==> src/rtl/ref_sin_dds_if.sv <==
// Tuning-word offer channel into the reference sine DDS.
// The master holds freq/freqValid until the one-cycle freqAck.
interface ref_sin_dds_if #(
  parameter int ACC_W = 32
);
  logic [ACC_W-1:0] freq;
  logic             freqValid;
  logic             freqAck;

  modport master (
    output freq,
    output freqValid,
    input  freqAck
  );

  modport slave (
    input  freq,
    input  freqValid,
    output freqAck
  );
endinterface

==> src/rtl/ref_sin_dds.sv <==
// Reference sine DDS: phase accumulator, quarter-wave ROM, 3-clock pipe.
// Emits signed DAC samples and a one-cycle marker on the post-wrap sample.
module ref_sin_dds #(
  parameter int ACC_W  = 32,
  parameter int LUT_AW = 8,
  parameter int OUT_W  = 16
) (
  input  logic                    clock,
  input  logic                    reset,
  input  logic                    enable,
  ref_sin_dds_if.slave            freqIf,
  input  logic [ACC_W-1:0]        phaseOffset,
  input  logic                    phaseLoad,
  output logic signed [OUT_W-1:0] toDAC,
  output logic                    sampleValid,
  output logic                    phaseSync
);

  localparam int LUT_N = 2 ** LUT_AW;

  function automatic int lutVal(input int k);
    real x;
    x = 32767.0 * $sin(3.14159265358979323846 * (real'(k) + 0.5)
        / real'(2 ** (LUT_AW + 1)));
    return $rtoi(x + 0.5);
  endfunction

  // Table is folded to constants at elaboration time.
  logic [OUT_W-2:0] lut [LUT_N];

  for (genvar g = 0; g < LUT_N; g++) begin : gLut
    localparam int V = lutVal(g);
    assign lut[g] = (OUT_W-1)'(V);
  end

  logic [ACC_W-1:0] acc;
  logic [ACC_W-1:0] ftw;
  logic [ACC_W-1:0] pendReg;
  logic             pending;
  logic             accWrap;
  logic             accEn;

  logic [ACC_W:0]   sum;
  logic             carry;
  logic             applyFtw;
  logic [1:0]       quad;
  logic [LUT_AW-1:0] idx;

  always_comb begin
    sum      = {1'b0, acc} + {1'b0, ftw};
    carry    = sum[ACC_W];
    applyFtw = pending &&
               (carry || phaseLoad || !enable || (ftw == '0));
    quad     = acc[ACC_W-1 -: 2];
    idx      = acc[ACC_W-3 -: LUT_AW];
  end

  // New tuning word lands only where it cannot cause a phase step.
  always_ff @(posedge clock or posedge reset) begin
    if (reset) begin
      acc            <= '0;
      ftw            <= '0;
      pendReg        <= '0;
      pending        <= 1'b0;
      accWrap        <= 1'b0;
      accEn          <= 1'b0;
      freqIf.freqAck <= 1'b0;
    end else begin
      if (phaseLoad) begin
        acc     <= phaseOffset;
        accWrap <= 1'b0;
      end else if (enable) begin
        acc     <= sum[ACC_W-1:0];
        accWrap <= carry;
      end else begin
        accWrap <= 1'b0;
      end
      accEn          <= enable;
      freqIf.freqAck <= applyFtw;
      if (applyFtw) begin
        ftw     <= pendReg;
        pending <= 1'b0;
      end else if (freqIf.freqValid && !pending) begin
        pendReg <= freqIf.freq;
        pending <= 1'b1;
      end
    end
  end

  logic [LUT_AW-1:0] s1Idx;
  logic              s1Neg;
  logic              s1Wrap;
  logic              s1En;
  logic [OUT_W-2:0]  s2Mag;
  logic              s2Neg;
  logic              s2Wrap;
  logic              s2En;
  logic [OUT_W-1:0]  magExt;

  assign magExt = {1'b0, s2Mag};

  always_ff @(posedge clock or posedge reset) begin
    if (reset) begin
      s1Idx       <= '0;
      s1Neg       <= 1'b0;
      s1Wrap      <= 1'b0;
      s1En        <= 1'b0;
      s2Mag       <= '0;
      s2Neg       <= 1'b0;
      s2Wrap      <= 1'b0;
      s2En        <= 1'b0;
      toDAC       <= '0;
      sampleValid <= 1'b0;
      phaseSync   <= 1'b0;
    end else begin
      s1Idx       <= quad[0] ? ~idx : idx;
      s1Neg       <= quad[1];
      s1Wrap      <= accWrap;
      s1En        <= accEn;
      s2Mag       <= lut[s1Idx];
      s2Neg       <= s1Neg;
      s2Wrap      <= s1Wrap;
      s2En        <= s1En;
      sampleValid <= s2En;
      phaseSync   <= s2En && s2Wrap;
      if (s2En) begin
        toDAC <= s2Neg ? (~magExt) + OUT_W'(1) : magExt;
      end
    end
  end

endmodule

==> src/flat_wrapper.sv <==
// flat-port wrapper written by rule: the top's interface ports become plain ports
module ref_sin_dds_flat 
#(
  parameter int ACC_W  = 32,
  parameter int LUT_AW = 8,
  parameter int OUT_W  = 16
)
  (clock, reset, enable, phaseOffset, phaseLoad, toDAC, sampleValid, phaseSync, freqIf_freq, freqIf_freqValid, freqIf_freqAck);
  ref_sin_dds_if #(.ACC_W(ACC_W)) freqIf_i ();
  input  logic clock;
  input  logic reset;
  input  logic enable;
  input  logic [ACC_W-1:0] phaseOffset;
  input  logic phaseLoad;
  output logic signed [OUT_W-1:0] toDAC;
  output logic sampleValid;
  output logic phaseSync;
  input wire logic [$bits(freqIf_i.freq)-1:0] freqIf_freq;
  input wire logic [$bits(freqIf_i.freqValid)-1:0] freqIf_freqValid;
  output wire logic [$bits(freqIf_i.freqAck)-1:0] freqIf_freqAck;
  assign freqIf_i.freq = freqIf_freq;
  assign freqIf_i.freqValid = freqIf_freqValid;
  assign freqIf_freqAck = freqIf_i.freqAck;
  ref_sin_dds #(.ACC_W(ACC_W), .LUT_AW(LUT_AW), .OUT_W(OUT_W)) u_core (.clock(clock), .reset(reset), .enable(enable), .freqIf(freqIf_i), .phaseOffset(phaseOffset), .phaseLoad(phaseLoad), .toDAC(toDAC), .sampleValid(sampleValid), .phaseSync(phaseSync));
endmodule
==> config.mk <==
export PLATFORM = ihp-sg13g2
export DESIGN_NAME = ref_sin_dds_flat
export DESIGN_NICKNAME = d
export VERILOG_FILES = /design/src/rtl/ref_sin_dds_if.sv /design/src/rtl/ref_sin_dds.sv /design/src/flat_wrapper.sv
export SDC_FILE = /design/constraint.sdc
export NUM_CORES = 1
export LEC_CHECK = 0
export BUFFER_PORTS_ARGS = -buffer_cell sg13g2_buf_2
export CAP_MARGIN = 20
export CORE_ASPECT_RATIO = 0.5
export CORE_MARGIN = 22
export CORE_UTILIZATION = 45
export CTS_CLUSTER_DIAMETER = 50
export CTS_CLUSTER_SIZE = 7
export DETAILED_ROUTE_END_ITERATION = 6
export GPL_TIMING_DRIVEN = 0
export PLACE_DENSITY = 0.67
export SETUP_SLACK_MARGIN = 0.4
export SYNTH_ARGS = -nofsm -noshare
export SYNTH_HDL_FRONTEND = slang
export SYNTH_SLANG_ARGS = --single-unit
==> constraint.sdc <==
create_clock -name clock -period 3.7 [get_ports clock]
set_clock_uncertainty 0.1 [all_clocks]
set_input_delay 0.37 -clock clock [delete_from_list [all_inputs] [get_ports clock]]
set_output_delay 0.37 -clock clock [all_outputs]
set_load 0.01 [all_outputs]
======== Word level (Yosys, flattened, before mapping) ========
Memory sizes are Yosys's and may differ from the RTL's. A register that Yosys moved wholly into a read port is not among the register bits.
Index checks and enable logic that the tools add are counted.
operators by class
  order comparisons ....................... 0
  mux-type cells .......................... 8
  multiply operators ...................... 0
  shift operators ......................... 0
  equal/unequal tests ..................... 0
  bitwise gates (word level) .............. 4
  $add $sub $neg .......................... 2
  reductions and logical operators ........ 12
  divide/modulo/power cells ............... 0
operators with widths
  operator               number
  $mux 32                2
  $add 32x32->33         1
  $logic_not 32->1       1
  $add 16x1->16 const B  1
  $mux 16                1
  $not 15->16            1
  $not 8->9              1
  $mux 8                 1
  $not 8->8              1
  $mux 1                 4
  $reduce_bool 2->1      2
  $logic_and 1x1->1      3
  $logic_or 1x1->1       3
  $logic_not 1->1        2
  $reduce_and 2->1       1
  $not 1->1              1
storage, ports and cells
  input bits .............................. 69
  ROM bits ................................ 3840
  latch bits .............................. 0
  RAM bits ................................ 0
  bits in registers ....................... 132
  memories kept ........................... 1
memories
  name             words  bits a word  rd ports  clocked after memory_dff  write ports  RTL line            source
  (no name shown)  256    15           1         1                         0            ref_sin_dds.sv:120  s2Mag <= lut[s1Idx];

======== Logic depth before layout (Yosys ltp) ========
Gate-level depths: netlist of the first run.
  depth after elaboration ................. 7
  gate-level depth with buffers ........... 20
  gate-level depth less buffers ........... 12

======== Worst setup path before layout of the first run ========
Ideal clock, no wire load.
  path kind ............................... reg-to-reg
  start point ............................. reg u_core.ftw[1]
  end point ............................... reg u_core.ftw[0]
  library setup time ...................... 121 ps
  setup slack ............................. 1539 ps
  path buffers ............................ 7
  stages on the path, launching flop included .. 20
  arrival ................................. 1940 ps
  required time ........................... 3479 ps
  path through ............................ dfrbpq_1 buf_8 a22oi_1 o21ai_1 a221oi_1 nand2b_1 a22oi_1 buf_4 a221oi_1 buf_4 a221oi_1 buf_4 o21ai_1 and2_1 buf_8 inv_4 buf_16 buf_16 a221oi_1 inv_1
between the ends
  cells in the longest elaborated chain, start to end .. 5
ends and longest elaborated chain
  what                           RTL line           source
  start: declaration             ref_sin_dds.sv:37  logic [ACC_W-1:0] ftw;
  start signal: assignment       ref_sin_dds.sv:81  ftw <= pendReg;
  $add 32x32->33                 ref_sin_dds.sv:50  sum = {1'b0, acc} + {1'b0, ftw};
  $logic_or 1x1->1 (2 in a row)  ref_sin_dds.sv:53  (carry || phaseLoad || !enable || (ftw == '0));
  $logic_or 1x1->1 (*)           ref_sin_dds.sv:53
  $logic_and 1x1->1 (*)          ref_sin_dds.sv:52  applyFtw = pending &&
  via u_core.applyFtw            ref_sin_dds.sv:45  logic applyFtw;
Mark *: on every way through the listed nets, which the timed path passes. The rest lies on a longest branch.
A chain may end at the register's enable or synchronous reset.

======== Worst setup path in the final report of the first run ========
  start point ............................. reg u_core.ftw[7]
  end point ............................... reg u_core.ftw[1]
The elaborated chain is that of the path after synthesis.

==> impl_results.md, run 1 <==
- Post-route setup slack: ~0.62 ns
- Worst path slowest cell: buf_1
- Final ANT Viol Nets: 0
- Area fraction in compound gates after synthesis: between 20 and 25%
- Slew Viols, Final: 0
- Share of the synthesized area in the top cell type: between 30% and 40%
- Hold Crit Class: primary input to register
- Total stage count of the critical path: 22
- Critical Path End Type: register
- Hpwl dp: about 56,000 um
- Gr usage total: a little over an eighth
- Critical Path RT: approximately 3.8 ns
- Cts repair resizes: 0
- Post-Syn Nets: about 1,800
- # Taps: 0
- Tightest Pin Transition: between 0.5 and 0.6 ns
- Fin crit period: 3.08 ns
- Fraction of layout cells with a size suffix above 1: under 10%
- Pin count of the biggest net entering global routing: 17
- Max Cap Viol: 0
- Most frequent cell after synthesis: buf_1
- Hold Violations, Final: 0
- Worst slack at placement: roughly 0.70 ns
- RSZ-0062 raised after global routing: no
- Root buffer cell: buf_16
- Top_reg_cell synth: dfrbpq_1
- R2r endpoint: u_core.ftw[1]
- Multiplexer area fraction after synthesis: about 3.8%
- Clock slew at reported path FFs: approximately 0.020 ns
- Cells after synthesis: 1,705
- Max Clk Rate: ~0.32 GHz
- Die Area: between 70,000 and 80,000 sq um
- Max-fanout violation count: 1
- Max FO, Critical Path: 8
- GPL Wtd Cong: 0.688
- Warning count from the yosys run: 1
- Hold depth: 1
- Top cells by area, synth: dfrbpq_1 33%, o21ai_1 8.1%, a21oi_1 7.0%
- Post-synthesis simple-gate area fraction: between 20% and 30%
- Initial Util: 45.4%
- Worst Reg-to-Reg Cells: 22
- HP Start: enable
- CP Capture Point: u_core.ftw[1]
- Sink Count: 147
- Max clock buf depth: 3
- Die height: about 200 um
- Worst path max stage delay: about 0.24 ns
- Total number of vias: roughly 15,000
- Main combinational cell family by area after synthesis: compound AO/OA/AOI/OAI gates
- H-tree levels: 5
- Synth top cells by count: 204 x buf_1, 197 x o21ai_1, 174 x nand2_1, 169 x a21oi_1, 166 x nor2_1
- Reg2reg setup slack: around 0.62 ns
- Total core area: 48,400 sq um
- CTS hold repair buffers: 0
- Seq cells post-synth: roughly 150
- Netlist cell types: 33
- Post-Route WL: 72,600 um
- Iteration-0 DRC Markers: 2,082
- Worst flop-to-flop path startpoint: u_core.ftw[7]
- Grt ovf: 0
- Final nets: around 2,100
- Vias per inst: between 7 and 8
- FF/Latch Area: just over 7000 sq um
- Post-synthesis xor/xnor area fraction: 5.42%
- Multi-input gate area: 12,500 sq um
- Netlist Area Pre-Place: between 20,000 and 25,000 sq um
- DRC viols: 0
- Failing checks: max-fanout violations
- Syn Area/Cell: roughly 13 sq um
- Final worst path period share: 83.2%
- Status: finished, violations left
- First-pass GRT wire length: ~110,000 um
- Relative slew slack: roughly 78%
- WP data arrival: roughly 3.2 ns
- Post-CTS setup buffer count: 0
- CP Buf/Inv Count: 12
- Router iterations before antenna repair: 7
- Worst-skew pair later-pin latency: 0.29 ns
- CTS Buf Count: between 40 and 50
- # rows: just over 40
- Critical Path Source: u_core.ftw[7]
- Filler instances: roughly 2,800
- Port bufs: 86
- Vias in the first global route: roughly 14,000
- Die W: 356 um
- Crit path cell chain: buf_2 > buf_1 > or2_1 > nand4_1 > o21ai_1 > a221oi_1 > a22oi_1 > buf_4 > a221oi_1 > buf_4 > a221oi_1 > buf_4 > o21ai_1 > and2_1 > buf_8 > inv_4 > buf_16 > buf_1 > buf_16 > buf_1 > a221oi_1 > inv_1
- Critical Path Most Common Cell: a221oi_1
- TritonCTS clock tree: done
- Top cell type by total area after synthesis: dfrbpq_1
- Setup crit start kind: register
- Critical path class: register to register
- Final setup violation count: 0
- Sequential fraction of the synthesis area: between 30% and 40%
- Area Growth Syn to Fin: 19.2%
- Delay-heaviest family, CP: buffers and inverters
- # IOs: 88
- DR WL/cell: about 36 um
- N_diodes: 0
- Initial antenna violation count: 0
==> worst min path at each step <==
stage	end	slack, ns
after floorplan	u_core.s1En	0.08
final	u_core.accEn	0.08
after CTS	u_core.accEn	0.05
after detailed placement	u_core.s1Wrap	0.08
after global routing	u_core.accEn	0.04
after global placement	u_core.s1En	0.08
==> cell families after synthesis <==
kind of cell | count (synthesis)
flops | 147
xor+xnor | 82
compound gates | 520
simple gates | 609
buf+inv | 302
mux | 45
==> routing by layer <==
layer	wire length, um	vias to the layer above	track usage (%)
Metal1	-	6641	-
Metal2	28000	6398	28.4
Metal3	27900	1416	19.4
Metal4	12400	475	4.87
Metal5	4280	-	1.29
==> through the flow <==
step | hold slack, ns | util, % | instances | setup TNS, ns | area [sq um]
finish | 0.0805 | 54.1 | 2011 | 0 | 26200
global route | 0.0435 | 54.1 | 2011 | 0 | 26200
CTS | 0.0488 | 54.1 | 2011 | 0 | 26200
detailed placement | 0.0845 | 49.4 | 1949 | 0 | 23900
global placement | 0.0842 | 47.0 | 1791 | -81.82 | 22700
floorplan | 0.0836 | - | 1705 | 0 | 22000
==> sequential cells by signal, indices dropped and copies added (netlist names), 8 cells and up <==
signal	cells
u_core.toDAC	16
u_core.s1Idx	8
u_core.ftw	32
u_core.pendReg	32
u_core.s2Mag	15
u_core.acc	32
==> cell usage in the layout (no fill, tap or decap), types with 22 or more instances in the layout <==
master    Yosys  layout
mux2_1       44      44
xor2_1       33      33
nand4_1      22      22
nand3_1      47      47
dfrbpq_1    147     147
buf_2        14     100
nor3_1       53      53
nand2_1     174     174
o21ai_1     197     197
nor2_1      166     166
nor2b_1      42      42
buf_16        2      51
buf_1       204     362
a21oi_1     169     169
inv_1        69      82
nor4_1       28      28
a221oi_1     82      82
xnor2_1      49      49
a22oi_1      51      51
==> cell type report <==
class	count	area share, %
multi-input cells	1256	47.6
clock inverters	13	0.270
flip-flops and latches	147	27.5
plain buffers	232	7.33
inverters	70	1.48
repair buffers	244	7.36
clock buffers	49	8.49
Power of run 1 is left out: the tool's default activity adds up to more than one toggle a clock period on the data nets, which glitch-free logic cannot reach.
==> run 2, diff against run 1 <==
--- a/config.mk
+++ b/config.mk
@@ -5,6 +5,7 @@
 export SDC_FILE = /design/constraint.sdc
 export NUM_CORES = 1
 export LEC_CHECK = 0
+export ABC_AREA = 1
 export BUFFER_PORTS_ARGS = -buffer_cell sg13g2_buf_2
 export CAP_MARGIN = 20
 export CORE_ASPECT_RATIO = 0.5
==> constraint.sdc (replaced) <==
create_clock -name clock -period 3.1 [get_ports clock]
set_clock_uncertainty 0.1 [all_clocks]
set_input_delay 0.31 -clock clock [delete_from_list [all_inputs] [get_ports clock]]
set_output_delay 0.31 -clock clock [all_outputs]
set_load 0.01 [all_outputs]
==> impl_results.md, run 2 <==
- TritonCTS clock tree: done (unchanged)
- Routed wl Metal3: 21,100 um (was 27,900 um)
- Die height: 187 um (was 200 um)
- Most frequent cell after synthesis: nand2_1 (was buf_1)
- Max-fanout violation count: 1 (unchanged)
- HP Start: enable (unchanged)
- Status: finished, violations left (unchanged)
- Post-route setup slack: -0.339 ns (was 0.622 ns)
- Die Area: 62,000 sq um (was 71,400 sq um)
- Failing checks: max-fanout violations, negative setup slack (was max-fanout violations)
- Hold Violations, Final: 0 (unchanged)
- Critical path class: register to register (unchanged)
- Top cells by area, synth: dfrbpq_1 39%, nand2_1 7.8%, nor2_1 7.2% (was dfrbpq_1 33%, o21ai_1 8.1%, a21oi_1 7.0%)
- Gr usage total: 11.4% (was 13.1%)
- Worst flop-to-flop path startpoint: u_core.acc[0] (was u_core.ftw[7])
- Final ANT Viol Nets: 0 (unchanged)
- Post-Route Setup TNS: -0.688 ns (was 0 ns)
- WP data arrival: 3.49 ns (was 3.15 ns)
- Die W: 331 um (was 356 um)
- Filler instances: 2,045 (was 2,787)
- Reg2reg setup slack: -0.34 ns (was 0.62 ns)
- Top_reg_cell synth: dfrbpq_1 (unchanged)
- Vias per inst: 6.82 (was 7.42)
- N_diodes: 0 (unchanged)
- Multiplexer area fraction after synthesis: 3.14% (was 3.81%)
- # rows: 37 (was 41)
- Worst-skew pair later-pin latency: 0.30 ns (was 0.29 ns)
- Placed Cells: 1,585 (was 1,949)
- Post-synthesis simple-gate area fraction: 31.8% (was 23.2%)
- Commonest non-fill, non-tap cell in the layout: buf_1 (unchanged)
- Setup crit start kind: register (unchanged)
- Top cell type by total area after synthesis: dfrbpq_1 (unchanged)
- CTS Buf Count: 49 (unchanged)
- Hold depth: 1 (unchanged)
- DRC viols: 0 (unchanged)
- First-pass GRT wire length: 82,600 um (was 106,000 um)
- Area fraction in compound gates after synthesis: 15.3% (was 24.3%)
- Worst Reg-to-Reg Cells: 42 (was 22)
- RSZ-0062 raised after global routing: yes (was no)
- Iteration-0 DRC Markers: 1,688 (was 2,082)
- Placed inst area: 19,900 sq um (was 23,900 sq um)
- Hold EP: u_core.accEn (unchanged)
- Synth top cells by count: 200 x nand2_1, 184 x nor2_1, 147 x dfrbpq_1, 143 x inv_1, 109 x a21oi_1 (was 204 x buf_1, 197 x o21ai_1, 174 x nand2_1, 169 x a21oi_1, 166 x nor2_1)
- Commonest cells after routing, fill and taps aside: 251 x buf_1, 186 x nand2_1, 182 x nor2_1, 154 x inv_1, 142 x dfrbpq_1 (was 362 x buf_1, 197 x o21ai_1, 174 x nand2_1, 169 x a21oi_1, 166 x nor2_1)
- Final worst path period share: 111% (was 83.2%)
- Sequential fraction of the synthesis area: 38.9% (was 32.8%)
- Design area: 23,900 sq um (was 26,200 sq um)
- Max Clk Rate: 0.291 GHz (was 0.325 GHz)
- Warning count from the yosys run: 1 (unchanged)
- Post-Syn Nets: 1,485 (was 1,774)
- Worst path slowest cell: dfrbpq_2 (was buf_1)
- Max Cap Viol: 0 (unchanged)
- Grt ovf: 0 (unchanged)
- Router iterations before antenna repair: 5 (was 7)
- Max FO, Critical Path: 3 (was 8)
- Netlist Area Pre-Place: 18,500 sq um (was 22,000 sq um)
- Fraction of layout cells with a size suffix above 1: 18.6% (was 8.20%)
- Clock slew at reported path FFs: 0.02 ns (about the same)
- Post-Route WL: 56,200 um (was 72,600 um)
- FF/Latch Area: 7210 sq um (was 7200 sq um)
- Hpwl dp: 40,400 um (was 55,600 um)
- Total number of vias: 12,400 (was 14,900)
- GPL Wtd Cong: 0.715 (was 0.688)
- Power Total: roughly 0.014 W
- Relative slew slack: 78.8% (was 77.6%)
- Share of the synthesized area in the top cell type: 38.9% (was 32.8%)
- DR WL/cell: 30.9 um (was 36.1 um)
- Initial Util: 46.1% (was 45.4%)
- Static leakage: about 1200 nW
- R2r endpoint: u_core.acc[2] (was u_core.ftw[1])
- Syn Area/Cell: 13.1 sq um (was 12.9 sq um)
- Cells after synthesis: 1,416 (was 1,705)
- Layout Cells excl Fill: 1,819 (was 2,011)
- Sink Count: 147 (unchanged)
- Area Growth Syn to Fin: 29.1% (was 19.2%)
- Critical Path Most Common Cell: buf_1 (was a221oi_1)
- Final setup violation count: 6 (was 0)
- Pwr dens: between 500 and 600 nW/um^2
- Port bufs: 86 (unchanged)
- Routed Metal4 length: 8960 um (was 12,400 um)
- H-tree levels: 5 (unchanged)
- CTS hold repair buffers: 0 (unchanged)
- Tightest Pin Transition: 0.532 ns (was 0.561 ns)
- Total core area: 40,100 sq um (was 48,400 sq um)
- Slew Viols, Final: 0 (unchanged)
- Hold Crit Class: primary input to register (unchanged)
- DRT Metal2 WL: 24,200 um (was 28,000 um)
- Initial antenna violation count: 0 (unchanged)
- Max clock buf depth: 3 (unchanged)
- Critical Path RT: 3.15 ns (was 3.77 ns)
- Pin count of the biggest net entering global routing: 17 (unchanged)
- Final nets: 1,877 (was 2,069)
- Util after Layout: 59.6% (was 54.1%)
- Main combinational cell family by area after synthesis: simple AND/OR/NAND/NOR gates (was compound AO/OA/AOI/OAI gates)
- Seq cells post-synth: 147 (unchanged)
- Largest registers: u_core.acc: 32 flops, u_core.ftw: 32 flops, u_core.pendReg: 32 flops (unchanged)
- Root buffer cell: buf_16 (unchanged)
- Multi-input gate area: 10,000 sq um (was 12,500 sq um)
- Critical Path End Type: register (unchanged)
- Fin crit period: 3.44 ns (was 3.08 ns)
- # IOs: 88 (unchanged)
- Vias in the first global route: 11,800 (was 14,400)
- Worst path max stage delay: 0.20 ns (was 0.24 ns)
- Netlist cell types: 31 (was 33)
- Worst IR drop on VDD: between 20 and 25 mV
- Post-synthesis xor/xnor area fraction: 3.53% (was 5.42%)
- # Taps: 0 (unchanged)
[run 2: cell types whose count changed after synthesis, moves of 60 or more]
cell / delta
o21ai_1: -95
inv_1: +74
a221oi_1: -65
a21oi_1: -60
nand2_2: +100
buf_1: -147
[run 2: power breakdown]
group / switching (W) / internal (W) / total, W
clock network: 0.000818 / 0.00230 / 0.00312
registers: 0.000407 / 0.00356 / 0.00397
logic: 0.00424 / 0.00250 / 0.00673
total: 0.00546 / 0.00835 / 0.0138
[run 2: metal layers]
layer | track usage (%) | part of all wire [%] | vias to the layer above
Metal5 | 0.627 | 3.4 | -
Metal4 | 3.00 | 16 | 244
Metal3 | 16.9 | 38 | 1164
Metal2 | 26.3 | 43 | 5365
Metal1 | - | - | 5632
[run 2: final cells by class]
type / instances / area share [%]
timing repair buffer: 341 / 12.6
clock buffer: 49 / 9.31
buffer: 66 / 2.40
multi-input combinational: 1060 / 41.9
inverter: 143 / 3.32
sequential: 147 / 30.2
clock inverter: 13 / 0.296
[run 2: repair_timing]
item                                    in CTS  in global routing
pin swaps                                    6                 10
cloned                                       0                  0
setup buffers                              143                 29
gates resized for setup                     36                 72
endpoints found under the setup margin      36                 43
[run 2: worst max-delay path, delay by kind of cell (launching register included)]
| kind | cells | cell delay, ns |
|---|---|---|
| buffers and inverters | 38 | 2.64 |
| AO/OA/AOI/OAI | 2 | 0.27 |
| flip-flops | 1 | 0.20 |
| AND/OR/NAND/NOR | 2 | 0.09 |
[run 2: metrics by stage]
stage,setup WS [ns],hold slack (ns)
final,-0.339,0.0374
after global routing,-0.465,0.00633
after CTS,0.253,0.0201
after detailed placement,0.0230,0.0842
after global placement,0.241,0.0857
after floorplan,0.558,0.0836
[run 2: worst max-delay path by stage]
stage / from / to / slack, ns / cells after the start
after floorplan: u_core.ftw[0] / u_core.ftw[10] / 0.56 / 41
after global placement: u_core.ftw[0] / u_core.ftw[23] / 0.24 / 41
after detailed placement: u_core.ftw[0] / u_core.ftw[26] / 0.02 / 42
after CTS: u_core.ftw[1] / u_core.acc[2] / 0.25 / 42
after global routing: u_core.acc[0] / u_core.acc[2] / -0.46 / 42
final: u_core.acc[0] / u_core.acc[2] / -0.34 / 42
[run 2: cell families after synthesis]
| logic type | after synthesis |
|---|---|
| muxes | 32 |
| buffers and inverters | 209 |
| xor gates and xnor gates | 45 |
| DFF | 147 |
| AOI/OAI and AO/OA | 288 |
| and+or+nand+nor | 695 |
Note: power is estimated with default switching activity, not from simulation.
==> run 3, diff against run 2 <==
--- a/config.mk
+++ b/config.mk
@@ -20,3 +20,4 @@
 export SYNTH_ARGS = -nofsm -noshare
 export SYNTH_HDL_FRONTEND = slang
 export SYNTH_SLANG_ARGS = --single-unit
+export TNS_END_PERCENT = 10
==> impl_results.md, run 3 (synthesis gave the netlist of run 2 again) <==
- Status: finished, violations left (unchanged)
- Failing checks: max-fanout violations, negative setup slack (unchanged)
- Critical Path End Type: register (unchanged)
- TritonCTS clock tree: done (unchanged)
- Placed inst area: 19,900 sq um (unchanged)
- CP Capture Point: u_core.acc[2] (unchanged)
- Commonest cells after routing, fill and taps aside: 231 x buf_1, 189 x nand2_1, 182 x nor2_1, 154 x inv_1, 142 x dfrbpq_1 (was 251 x buf_1, 186 x nand2_1, 182 x nor2_1, 154 x inv_1, 142 x dfrbpq_1)
- Die W: 331 um (unchanged)
- Final worst path period share: 109% (was 111%)
- Sink Count: 147 (unchanged)
- Hold slack: 0.0378 ns (was 0.0374 ns)
- WP data arrival: 3.42 ns (was 3.49 ns)
- Reg2reg setup slack: -0.27 ns (was -0.34 ns)
- Worst flop-to-flop path startpoint: u_core.ftw[0] (was u_core.acc[0])
- Slew Viols, Final: 0 (unchanged)
- Gr usage total: 11.1% (was 11.4%)
- Fin crit period: 3.37 ns (was 3.44 ns)
- DR WL/cell: 30.7 um (was 30.9 um)
- Critical Path Source: u_core.ftw[0] (was u_core.acc[0])
- Die height: 187 um (unchanged)
- Worst-skew pair later-pin latency: 0.29 ns (was 0.30 ns)
- Relative slew slack: 79.8% (was 78.8%)
- Post-route setup slack: -0.269 ns (was -0.339 ns)
- Initial antenna violation count: 0 (unchanged)
- Max Clk Rate: 0.297 GHz (was 0.291 GHz)
- Tightest Pin Transition: 0.506 ns (was 0.532 ns)
- Grt ovf: 0 (unchanged)
- Worst path slowest cell: dfrbpq_2 (unchanged)
- Hold Crit Class: primary input to register (unchanged)
- First-pass GRT wire length: 80,600 um (was 82,600 um)
- Max Cap Viol: 0 (unchanged)
- N_diodes: 0 (unchanged)
- Pwr dens: 574 nW/um^2 (was 578 nW/um^2)
- Max-fanout violation count: 1 (unchanged)
- Final nets: 1,835 (was 1,877)
- Layout Cells excl Fill: 1,777 (was 1,819)
- Power Total: 0.0134 W (was 0.0138 W)
- GPL Wtd Cong: 0.715 (unchanged)
- FF/Latch Area: 7210 sq um (unchanged)
- CTS Buf Count: 49 (unchanged)
- Port bufs: 86 (unchanged)
- # rows: 37 (unchanged)
- Static leakage: 1230 nW (was 1210 nW)
- Hpwl dp: 40,400 um (unchanged)
- Max clock buf depth: 3 (unchanged)
- Critical path class: register to register (unchanged)
- R2r endpoint: u_core.acc[2] (unchanged)
- Filler instances: 2,087 (was 2,045)
- DRC viols: 0 (unchanged)
- Commonest non-fill, non-tap cell in the layout: buf_1 (unchanged)
- Worst slack at placement: 0.0230 ns (unchanged)
- CTS hold repair buffers: 0 (unchanged)
- Hold Violations, Final: 0 (unchanged)
- Die Area: 62,000 sq um (unchanged)
- Worst path max stage delay: 0.19 ns (was 0.20 ns)
- Vias in the first global route: 11,600 (was 11,800)
- Largest registers: u_core.acc: 32 flops, u_core.ftw: 32 flops, u_core.pendReg: 32 flops (unchanged)
- Max FO, Critical Path: 2 (was 3)
- Router iterations before antenna repair: 5 (unchanged)
- Post-Route WL: 54,600 um (was 56,200 um)
- Placed Cells: 1,585 (unchanged)
- Final ANT Viol Nets: 0 (unchanged)
- Fraction of layout cells with a size suffix above 1: 17.6% (was 18.6%)
- # IOs: 88 (unchanged)
- Iteration-0 DRC Markers: 1,655 (was 1,688)
- Worst IR drop on VDD: 21.8 mV (about the same)
- Vias per inst: 6.82 (about the same)
- Pin count of the biggest net entering global routing: 17 (unchanged)
- Clock slew at reported path FFs: 0.02 ns (about the same)
- Design area: 23,400 sq um (was 23,900 sq um)
- Total core area: 40,100 sq um (unchanged)
- Setup crit start kind: register (unchanged)
- RSZ-0062 raised after global routing: yes (unchanged)
- Final setup violation count: 2 (was 6)
- Total number of vias: 12,100 (was 12,400)
- H-tree levels: 5 (unchanged)
- Initial Util: 46.1% (unchanged)
- Multi-input gate area: 9990 sq um (was 10,000 sq um)
- Root buffer cell: buf_16 (unchanged)
- Critical Path Most Common Cell: buf_1 (unchanged)
- Area Growth Syn to Fin: 26.5% (was 29.1%)
- Worst Reg-to-Reg Cells: 42 (unchanged)
- Critical Path RT: 3.15 ns (about the same)
- # Taps: 0 (unchanged)
-- run 3: routing by layer --
layer	wire length, um	GRT usage (%)	part of all wire (%)	up-vias
Metal5	2290	0.627	4.2	-
Metal4	8600	2.69	16	259
Metal3	20400	16.7	37	1108
Metal2	23300	25.5	43	5201
Metal1	-	-	-	5548
-- run 3: repair_timing --
| item | 4_1_cts | 5_1_grt |
|---|---|---|
| cloned | 0 | 0 |
| pin swaps | 5 | 7 |
| resized for setup | 18 | 53 |
| endpoints found under the setup margin | 36 | 43 |
| setup buffers | 108 | 22 |
-- run 3: layout make-up --
cell class / instances / share of cell area (%)
multi-input cells: 1060 / 42.7
flip-flops and latches: 147 / 30.8
repair buffers: 299 / 10.9
clock buffers: 49 / 9.50
inverters: 143 / 3.34
plain buffers: 66 / 2.45
clock inverters: 13 / 0.302
-- run 3: how the worst min path moves through the flow --
stage | from | endpoint | slack, ns | cells after the start
final | enable | u_core.accEn | 0.04 | 1
after global placement | u_core.s1En | u_core.s2En | 0.09 | 0
after floorplan | u_core.accEn | u_core.s1En | 0.08 | 0
after global routing | enable | u_core.accEn | 0.008 | 1
after CTS | enable | u_core.accEn | 0.02 | 1
after detailed placement | u_core.s1En | u_core.s2En | 0.08 | 0
-- run 3: worst max-delay path: cells and delay by family (launching register included) --
family	cells	cell delay, ns
flip-flops	1	0.19
AND/OR/NAND/NOR	2	0.08
AO/OA/AOI/OAI	2	0.23
buffers and inverters	38	2.62
-- run 3: metrics by stage --
step / util, % / TNS [ns]
2_1_floorplan: - / 0
3_3_place_gp: 48.1 / 0
3_5_place_dp: 49.6 / 0
4_1_cts: 57.5 / 0
5_1_grt: 58.4 / -6.24
6_report: 58.4 / -0.418
-- run 3: power breakdown --
part	switching (W)	internal, W	total [W]
Combinational	0.00410	0.00225	0.00635
Sequential	0.000397	0.00356	0.00395
Clock	0.000813	0.00230	0.00311
